--- config.mk ---
export PLATFORM = ihp-sg13g2
export DESIGN_NAME = count_stream_decoder
export DESIGN_NICKNAME = d
export VERILOG_FILES = /design/src/rtl/count_dec_pkg.sv /design/src/rtl/count_delta_class.sv /design/src/rtl/count_stream_decoder.sv
export SDC_FILE = /design/constraint.sdc
export NUM_CORES = 1
export LEC_CHECK = 0
export BUFFER_PORTS_ARGS = -buffer_cell sg13g2_buf_2
export CAP_MARGIN = 20
export CORE_MARGIN = 30
export CORE_UTILIZATION = 40
export CTS_CLUSTER_DIAMETER = 40
export DETAILED_ROUTE_END_ITERATION = 7
export MAX_ROUTING_LAYER = Metal4
export PLACE_DENSITY_LB_ADDON = 0.1
export SLEW_MARGIN = 15
export SYNTH_ARGS = -nofsm -noshare
export SYNTH_HDL_FRONTEND = slang
export SYNTH_SLANG_ARGS = --single-unit
--- constraint.sdc ---
create_clock -name clk -period 1.5 [get_ports clk]
set_input_delay 0.15 -clock clk [delete_from_list [all_inputs] [get_ports clk]]
set_output_delay 0.15 -clock clk [all_outputs]
set_load 0.05 [all_outputs]
--- src/rtl/count_dec_pkg.sv ---
// rtl/count_dec_pkg.sv - shared state and delta-class types for the count stream decoder
package count_dec_pkg;

    typedef enum logic [1:0] {EMPTY, SEEDED, TRAIN, LOCKED} state_t;
    typedef enum logic [2:0] {UP1, DN1, UP2, DN2, BAD} cls_t;

    function automatic logic cls_is_down(input cls_t c);
        return (c == DN1) || (c == DN2);
    endfunction

    function automatic logic cls_is_step2(input cls_t c);
        return (c == UP2) || (c == DN2);
    endfunction

endpackage

--- src/rtl/count_delta_class.sv ---
// rtl/count_delta_class.sv - combinational classification of the delta between two samples
module count_delta_class
    import count_dec_pkg::*;
#(
    parameter int W = 4
) (
    input  logic [W-1:0] last,
    input  logic [W-1:0] q,
    output cls_t         cls
);

    logic [W-1:0] d;

    // Modular subtraction makes wrap-around transitions fall into the normal classes.
    assign d = q - last;

    always_comb begin
        cls = BAD;
        if (d == W'(1))
            cls = UP1;
        else if (d == {W{1'b1}})
            cls = DN1;
        else if (d == W'(2))
            cls = UP2;
        else if (d == {{(W-1){1'b1}}, 1'b0})
            cls = DN2;
    end

endmodule

--- src/rtl/count_stream_decoder.sv ---
// rtl/count_stream_decoder.sv - locks onto an up/down step-1/2 count stream and predicts the next value
module count_stream_decoder
    import count_dec_pkg::*;
#(
    parameter int W      = 4,
    parameter int LOCK_N = 2,
    parameter int ECW    = 8
) (
    input  logic           clk,
    input  logic           rst,
    input  logic           valid,
    input  logic [W-1:0]   q,
    output logic           locked,
    output logic           down,
    output logic           step,
    output logic [W-1:0]   pred,
    output logic           err,
    output logic           mode_chg,
    output logic [ECW-1:0] err_cnt
);

    state_t       state, state_n;
    cls_t         cand, cand_n, cls;
    logic [3:0]   run, run_n, run_inc;
    logic [W-1:0] last;
    logic [W-1:0] off_n;
    logic         err_n, chg_n;

    count_delta_class #(.W(W)) u_class (
        .last (last),
        .q    (q),
        .cls  (cls)
    );

    assign run_inc = run + 4'd1;

    always_comb begin
        state_n = state;
        cand_n  = cand;
        run_n   = run;
        err_n   = 1'b0;
        chg_n   = 1'b0;
        if (valid) begin
            case (state)
                EMPTY: state_n = SEEDED;
                SEEDED: begin
                    if (cls != BAD) begin
                        cand_n  = cls;
                        run_n   = 4'd1;
                        state_n = (LOCK_N == 1) ? LOCKED : TRAIN;
                    end
                end
                TRAIN: begin
                    if (cls == BAD) begin
                        run_n   = 4'd0;
                        state_n = SEEDED;
                    end else if (cls == cand) begin
                        run_n = run_inc;
                        if (run_inc == 4'(LOCK_N))
                            state_n = LOCKED;
                    end else begin
                        cand_n = cls;
                        run_n  = 4'd1;
                    end
                end
                LOCKED: begin
                    if (cls == BAD) begin
                        err_n   = 1'b1;
                        run_n   = 4'd0;
                        state_n = SEEDED;
                    end else if (cls != cand) begin
                        chg_n   = 1'b1;
                        cand_n  = cls;
                        run_n   = 4'd1;
                        state_n = (LOCK_N == 1) ? LOCKED : TRAIN;
                    end
                end
                default: state_n = EMPTY;
            endcase
        end
    end

    // Signed step as a W-bit modular offset for the prediction.
    always_comb begin
        case (cand_n)
            UP1:     off_n = W'(1);
            DN1:     off_n = {W{1'b1}};
            UP2:     off_n = W'(2);
            DN2:     off_n = {{(W-1){1'b1}}, 1'b0};
            default: off_n = '0;
        endcase
    end

    always_ff @(posedge clk or posedge rst) begin
        if (rst) begin
            state    <= EMPTY;
            cand     <= UP1;
            run      <= 4'd0;
            last     <= '0;
            locked   <= 1'b0;
            down     <= 1'b0;
            step     <= 1'b0;
            pred     <= '0;
            err      <= 1'b0;
            mode_chg <= 1'b0;
            err_cnt  <= '0;
        end else begin
            err      <= err_n;
            mode_chg <= chg_n;
            if (valid) begin
                state  <= state_n;
                cand   <= cand_n;
                run    <= run_n;
                last   <= q;
                locked <= (state_n == LOCKED);
                down   <= cls_is_down(cand_n);
                step   <= cls_is_step2(cand_n);
                pred   <= q + off_n;
            end
            if (err_n && (err_cnt != {ECW{1'b1}}))
                err_cnt <= err_cnt + 1'b1;
        end
    end

endmodule
==> qor.csv, run 1 <==
stage,metric,value,unit
sta,worstMarginPinSlew,0.236,ns
power_and_ir_drop,p_per_area,693,nW/um2
route,drtAntennaViolNets,0,
finish,layoutNonFillerInstCount,334,
setup_path,crit_required,1.60,ns
global_route,use_metal2,10.5,%
sta,rsz0062_at_grt,yes,
finish,fin_area,4460,um2
global_route,grt_util_metal4,0,%
sta,slew_headroom,90.6,%
global_route,grt_max_degree,9,
logic_synthesis,syn-cell-area,3360,um2
setup_path,worstPathMaxFanout,4,
route,vias,1818,
sta,hold_viol,0,
route,avgRoutedWirePerCell,21.1,um
logic_synthesis,synth_cell_type_count,32,
finish,diodes,0,
run,cap_violations,0,
route,firstDrtPassIters,4,
route,drc,0,
clock_network,cts_num_sinks,30,
global_route,grt_pass1_vias,1914,
setup_path,r2r-start,last[1],
logic_synthesis,avgSynthCellArea,15.8,um2
logic_synthesis,synthFlopType,dfrbpq_1,
floorplan,num_rows,24,
power_and_ir_drop,leakagePower,256,nW
floorplan,dieWidth,152,um
status,outcome,"finished, violations left",
logic_synthesis,synth_cells,213,
setup_path,r2r-end,pred[3],
finish,areaGrowthSynthToFinish,32.6,%
sta,hold_ws,0.186,ns
status,violations,negative setup slack,
logic_synthesis,yosys_warnings,1,
setup_path,cp.arrival,1.84,ns
global_route,grt_busiest_layer,Metal2,
sta,setup_ws,-0.238,ns
setup_path,start_kind,register,
clock_network,cts_tree,built,
floorplan,dieHeight,152,um
setup_path,crit_type,reg -> reg,
setup_path,cp-startpoint,last[1],
logic_synthesis,synth_seq_area_share,43.7,%
sta,maxSlewViolCount,0,
global_route,gr-usage-all-layers,5.82,%
clock_network,insertion_delay,0.22,ns
logic_synthesis,synthesis.nets,220,
min_path,worstHoldPathType,in -> reg,
floorplan,initial_core_util,40.6,%
setup_path,endpoint_kind,register,
sta,drv_fanout,0,
setup_path,rr_worst_depth,12,
global_route,grt_pass1_wl,11000,um
power_and_ir_drop,max-vdd-ir-drop,5640,uV
place,port_buffers,23,
place,dpl-instance-area,3940,um2
floorplan,tap_cells,0,
global_route,antenna_found_initial,0,
floorplan,num_io_pins,24,
clock_network,cts_max_level,3,
finish,nets,336,
place,dpl.hpwl,5400,um
global_route,grt.metal3_usage,6.71,%
clock_network,clock_path_buffers,2,
sta,finalSetupViolCount,22,
floorplan,die_area,23000,um2
place,place_inst,293,
place,place.gp.congestion,0.595,
route,routed_via_density,5.44,
floorplan,core-area,8270,um2
sta,skew,0.00527,ns
sta,tns,-3.42,ns
clock_network,clkSlewWorstSetupHoldPaths,0.04,ns
route,wirelength,7050,um
logic_synthesis,ys_seq_elements,30,
sta,period_share,116,%
global_route,grt-ovfl-total,0,
setup_path,crit_path_end,pred[3],
sta,period_minus_slack,1.74,ns
finish,drive_gt1_share,23.7,%
min_path,worstHoldPathCells,3,
sta,max_freq,575,MHz
setup_path,reg2reg_setup_slack,-0.24,ns
clock_network,numCtsBuffers,9,
clock_network,cts-root-buf,buf_4,
finish,fin_util,53.9,%
route,first_iter_violations,62,
## critical path: stages (launching register included)
cell and delay, ns:
dfrbpq_2 0.19, buf_1 0.07, nor2b_2 0.09, buf_1 0.07, a21oi_1 0.08, mux2_2 0.21, xnor2_1 0.12, a221oi_1 0.15
buf_2 0.12, a221oi_1 0.14, nand4_1 0.19, a21oi_1 0.11, nand3b_1 0.08
## cell families after synthesis
| logic type | Yosys count | share of synthesized area, % |
|---|---|---|
| simple gates | 91 | 25.2 |
| compound gates | 45 | 14.1 |
| flops | 30 | 43.7 |
| buf+inv | 23 | 5.67 |
| xor+xnor | 16 | 6.91 |
| mux | 8 | 4.43 |
## cells in the mapped netlist, drive strengths merged, types with 3 or more instances
master | n | area share (%)
nand3 | 15 | 4.0
a221oi | 7 | 3.0
nor2 | 8 | 1.7
xnor2 | 11 | 4.8
nand3b | 3 | 1.1
and2 | 7 | 1.9
mux2 | 8 | 4.4
or3 | 4 | 1.6
nand4 | 6 | 1.9
nand2 | 18 | 3.9
nor2b | 8 | 2.3
a21oi | 16 | 4.5
o21ai | 15 | 4.0
nor3 | 8 | 2.2
xor2 | 5 | 2.2
dfrbpq | 30 | 44
nor4 | 3 | 0.97
buf | 6 | 2.9
inv | 17 | 2.8
a21o | 5 | 1.9
nand2b | 6 | 1.6
## routing by layer
layer	up-vias	part of all wire (%)	wire length, um
Metal5	-	0	0
Metal4	0	1.9	133
Metal1	1009	-	-
Metal3	25	44	3070
Metal2	784	55	3850
## sequential cells by signal, summed over array words and instances, names as in the netlist
| signal | cells |
|---|---|
| pred | 4 |
| locked | 1 |
| down | 1 |
| err_cnt | 8 |
| last | 4 |
| cand | 3 |
| state | 2 |
| mode_chg | 1 |
| step | 1 |
| err | 1 |
| run | 4 |
## placed cells by master (no fill, tap or decap), types with 4 or more instances in the layout
cell type  synthesis  layout
nand4_1            6       6
nand2b_1           6       5
inv_1             17      19
o21ai_1           15      15
buf_2              0      41
nand3_1           15      15
nor2_1             8       6
xor2_1             5       5
dfrbpq_1          30      28
nor3_2             0       5
and2_1             6       6
a21oi_2            1       4
mux2_1             6       5
a21o_1             5       5
nor2b_1            7       4
nand2_1           18      15
buf_4              0       9
a221oi_1           7       7
nor2b_2            1       4
a21oi_1           15      12
xnor2_1           11      11
buf_1              4      73
## through the flow
step / setup slack [ns] / power (mW)
floorplan: -0.130 / 2.12
global route: -0.396 / 3.25
global placement: -0.218 / 2.47
detailed placement: -0.247 / 2.47
finish: -0.238 / 3.09
CTS: -0.188 / 3.04
## repair_timing
action                                  CTS  global route
setup buffers                            23            10
gates cloned                              0             0
endpoints found under the setup margin   19            25
pin swaps                                14            18
resized for setup                        14            20
hold buffers                              0             0
## worst min path at each step
| stage | endpoint | from |
|---|---|---|
| floorplan | mode_chg | valid |
| global placement | err_cnt[3] | err_cnt[3] |
| detailed placement | err_cnt[5] | err_cnt[5] |
| CTS | pred[3] | valid |
| global route | pred[3] | valid |
| finish | pred[3] | valid |
## where the power goes
part           internal, mW  total [mW]  switching (mW)
combinational         0.487        1.14           0.655
sequential             1.36        1.48           0.117
clock                 0.260       0.468           0.207
## layout make-up
type                    count  area (um2)
inverters                  17        92.5
multi-input cells         160        1800
flip-flops and latches     30        1470
clock inverters             2        10.9
repair buffers            111         913
fillers                   513        3820
clock buffers              14         167
Power figures use the tool's default switching activity.
==> run 2, diff against run 1 <==
--- a/config.mk
+++ b/config.mk
@@ -8,8 +8,9 @@
 export BUFFER_PORTS_ARGS = -buffer_cell sg13g2_buf_2
 export CAP_MARGIN = 20
 export CORE_MARGIN = 30
-export CORE_UTILIZATION = 40
+export CORE_UTILIZATION = 53
 export CTS_CLUSTER_DIAMETER = 40
+export CTS_CLUSTER_SIZE = 4
 export DETAILED_ROUTE_END_ITERATION = 7
 export MAX_ROUTING_LAYER = Metal4
 export PLACE_DENSITY_LB_ADDON = 0.1
==> run 2 against run 1 <==
Net effect:
- sequential share of layout area is 0.29 points higher
- largest power group unchanged
- the flow still finishes with violations (negative setup slack)
- via count rose by 6.0%
- fmax decreased by 1.4%
- non-clock buffer count fell by 12
- wire length increased by 6.1%
==> qor.csv, run 2 (synthesis results as in run 1) <==
stage,metric,value,unit,change
run,cap_violations,0,,unchanged
clock_network,cts-root-buf,buf_4,,
route,drc,0,,unchanged
sta,hold_viol,0,,unchanged
route,wirelength,7480,um,+6.1%
sta,tns,-3.94,ns,-0.521 ns
route,drtAntennaViolNets,0,,unchanged
setup_path,path_delay_family,simple AND/OR/NAND/NOR gates,,
power_and_ir_drop,p_per_area,702,nW/um2,+1.4%
route,firstDrtPassIters,4,,unchanged
power_and_ir_drop,fin_total_pwr,3.10,mW,+0.56%
floorplan,num_rows,21,,-13%
place,dpl.hpwl,5540,um,+2.5%
place,dpl_worst_slack,-0.231,ns,+0.0167 ns
setup_path,crit_path_top_delay_cell,dfrbpq_2,,
clock_network,cts_hold_buf,0,,unchanged
min_path,worstHoldPathCells,2,,-1
sta,period_share,118,%,+1.7 points
finish,layout_common_cells,"buf_1, buf_2, dfrbpq_1",,
clock_network,clock_path_buffers,2,,unchanged
status,violations,negative setup slack,,
global_route,antenna_found_initial,0,,unchanged
sta,rsz0062_at_grt,yes,,
setup_path,reg2reg_setup_slack,-0.26,ns,-0.03 ns
clock_network,clkSlewWorstSetupHoldPaths,0.04,ns,about the same
status,outcome,"finished, violations left",,
clock_network,numCtsBuffers,9,,unchanged
sta,period_minus_slack,1.76,ns,+0.0251 ns
finish,nFillCells,294,,-43%
sta,finalSetupViolCount,22,,unchanged
place,place_inst,285,,-2.7%
setup_path,worstPathMaxFanout,5,,+1
clock_network,cts_max_level,3,,unchanged
setup_path,crit_type,reg -> reg,,
clock_network,insertion_delay,0.22,ns,about the same
sta,drv_fanout,0,,unchanged
power_and_ir_drop,leakagePower,147,nW,-43%
min_path,worstHoldPathType,in -> reg,,
floorplan,core-area,6290,um2,-24%
clock_network,cts_tree,built,,
finish,fin_util,70.3,%,+16 points
floorplan,tap_cells,0,,unchanged
global_route,grt_max_degree,9,,unchanged
setup_path,start_kind,register,,
global_route,grt_pass1_wl,11300,um,+2.5%
finish,largest-register,err_cnt,,
floorplan,dieHeight,140,um,-7.9%
sta,setup_ws,-0.263,ns,-0.0251 ns
sta,skew,0.00558,ns,+0.000314 ns
setup_path,critPathBufInv,4,,+1
finish,final_common_cell,buf_1,,
sta,slew_headroom,91.1,%,+0.54 points
finish,nets,324,,-3.6%
floorplan,num_io_pins,24,,unchanged
power_and_ir_drop,max-vdd-ir-drop,6650,uV,+18%
finish,areaGrowthSynthToFinish,31.5,%,
place,place.gp.congestion,0.594,,-0.22%
finish,drive_gt1_share,24.8,%,+1.2 points
clock_network,cts_num_sinks,30,,unchanged
setup_path,rr_worst_depth,13,,+1
finish,largest_register_ff_count,8,,unchanged
floorplan,die_area,19500,um2,-15%
finish,layoutNonFillerInstCount,322,,-3.6%
setup_path,crit_cells,13,,+1
floorplan,dieWidth,140,um,-7.9%
setup_path,crit_chain,buf_1 > xnor2_1 > buf_1 > nor3_2 > and2_1 > mux2_1 > nand2_1 > a221oi_1 > buf_2 > nand3_1 > buf_4 > nor3_2 > a21o_1,,
setup_path,crit_required,1.60,ns,about the same
place,dpl-instance-area,3880,um2,-1.6%
route,avgRoutedWirePerCell,23.2,um,+10%
sta,max_freq,567,MHz,-1.4%
route,vias,1927,,+6.0%
global_route,gr-usage-all-layers,7.08,%,+1.3 points
route,routed_via_density,5.98,,+9.9%
setup_path,endpoint_kind,register,,
setup_path,crit_path_max_incr_delay,0.20,ns,about the same
floorplan,initial_core_util,53.4,%,+13 points
route,first_iter_violations,106,,+71%
sta,hold_ws,0.142,ns,-0.0442 ns
global_route,grt-ovfl-total,0,,unchanged
setup_path,cp.arrival,1.87,ns,+0.03 ns
finish,diodes,0,,unchanged
sta,maxSlewViolCount,0,,unchanged
finish,fin_area,4420,um2,-0.86%
place,port_buffers,23,,unchanged
sta,worstMarginPinSlew,0.222,ns,-0.0135 ns
global_route,grt_pass1_vias,1830,,-4.4%
==> run 2: cell types whose count changed in the layout (fill, tap and decap cells not counted) <==
cell	previous run	this run
and2_1	6	5
mux2_1	5	6
nor2_1	6	5
and2_2	1	2
buf_1	73	60
buf_2	41	38
mux2_2	3	2
buf_8	2	5
a21oi_1	12	13
nor2_2	2	3
buf_4	9	10
a21oi_2	4	3
==> run 2: what timing repair did <==
action                                  in CTS  in global routing
gates resized for setup                     15                 27
pin swaps                                   13                 22
setup buffers                               13                 14
endpoints found under the setup margin      18                 24
==> run 2: area by class of cell <==
| cell class | count | area [um2] | area share [%] |
|---|---|---|---|
| clock buffer | 14 | 167 | 3.78 |
| timing repair buffer | 99 | 876 | 19.8 |
| multi-input combinational | 160 | 1800 | 40.7 |
| clock inverter | 2 | 10.9 | 0.246 |
| inverter | 17 | 92.5 | 2.09 |
| sequential | 30 | 1470 | 33.3 |
==> run 2: final timing paths <==
check | startpoint | to
worst max-delay path | last[1] | run[3]
worst min-delay path | valid | state[1]
worst max register to register | last[1] | run[3]
worst min register to register | err_cnt[4] | err_cnt[4]
max in group asynchronous | rst | err_cnt[7]
min in group asynchronous | rst | err
==> run 2: where the power goes <==
part	internal (mW)	switching, mW
clock network	0.260	0.203
logic	0.480	0.674
registers	1.36	0.127
==> run 2: metal layers <==
layer | global-route usage [%] | vias to the layer above | wire length, um | part of all wire (%)
Metal1 | - | 993 | - | -
Metal2 | 14.1 | 860 | 4300 | 57
Metal3 | 6.99 | 74 | 2770 | 37
Metal4 | 0.234 | 0 | 409 | 5.5
Metal5 | - | - | 0 | 0
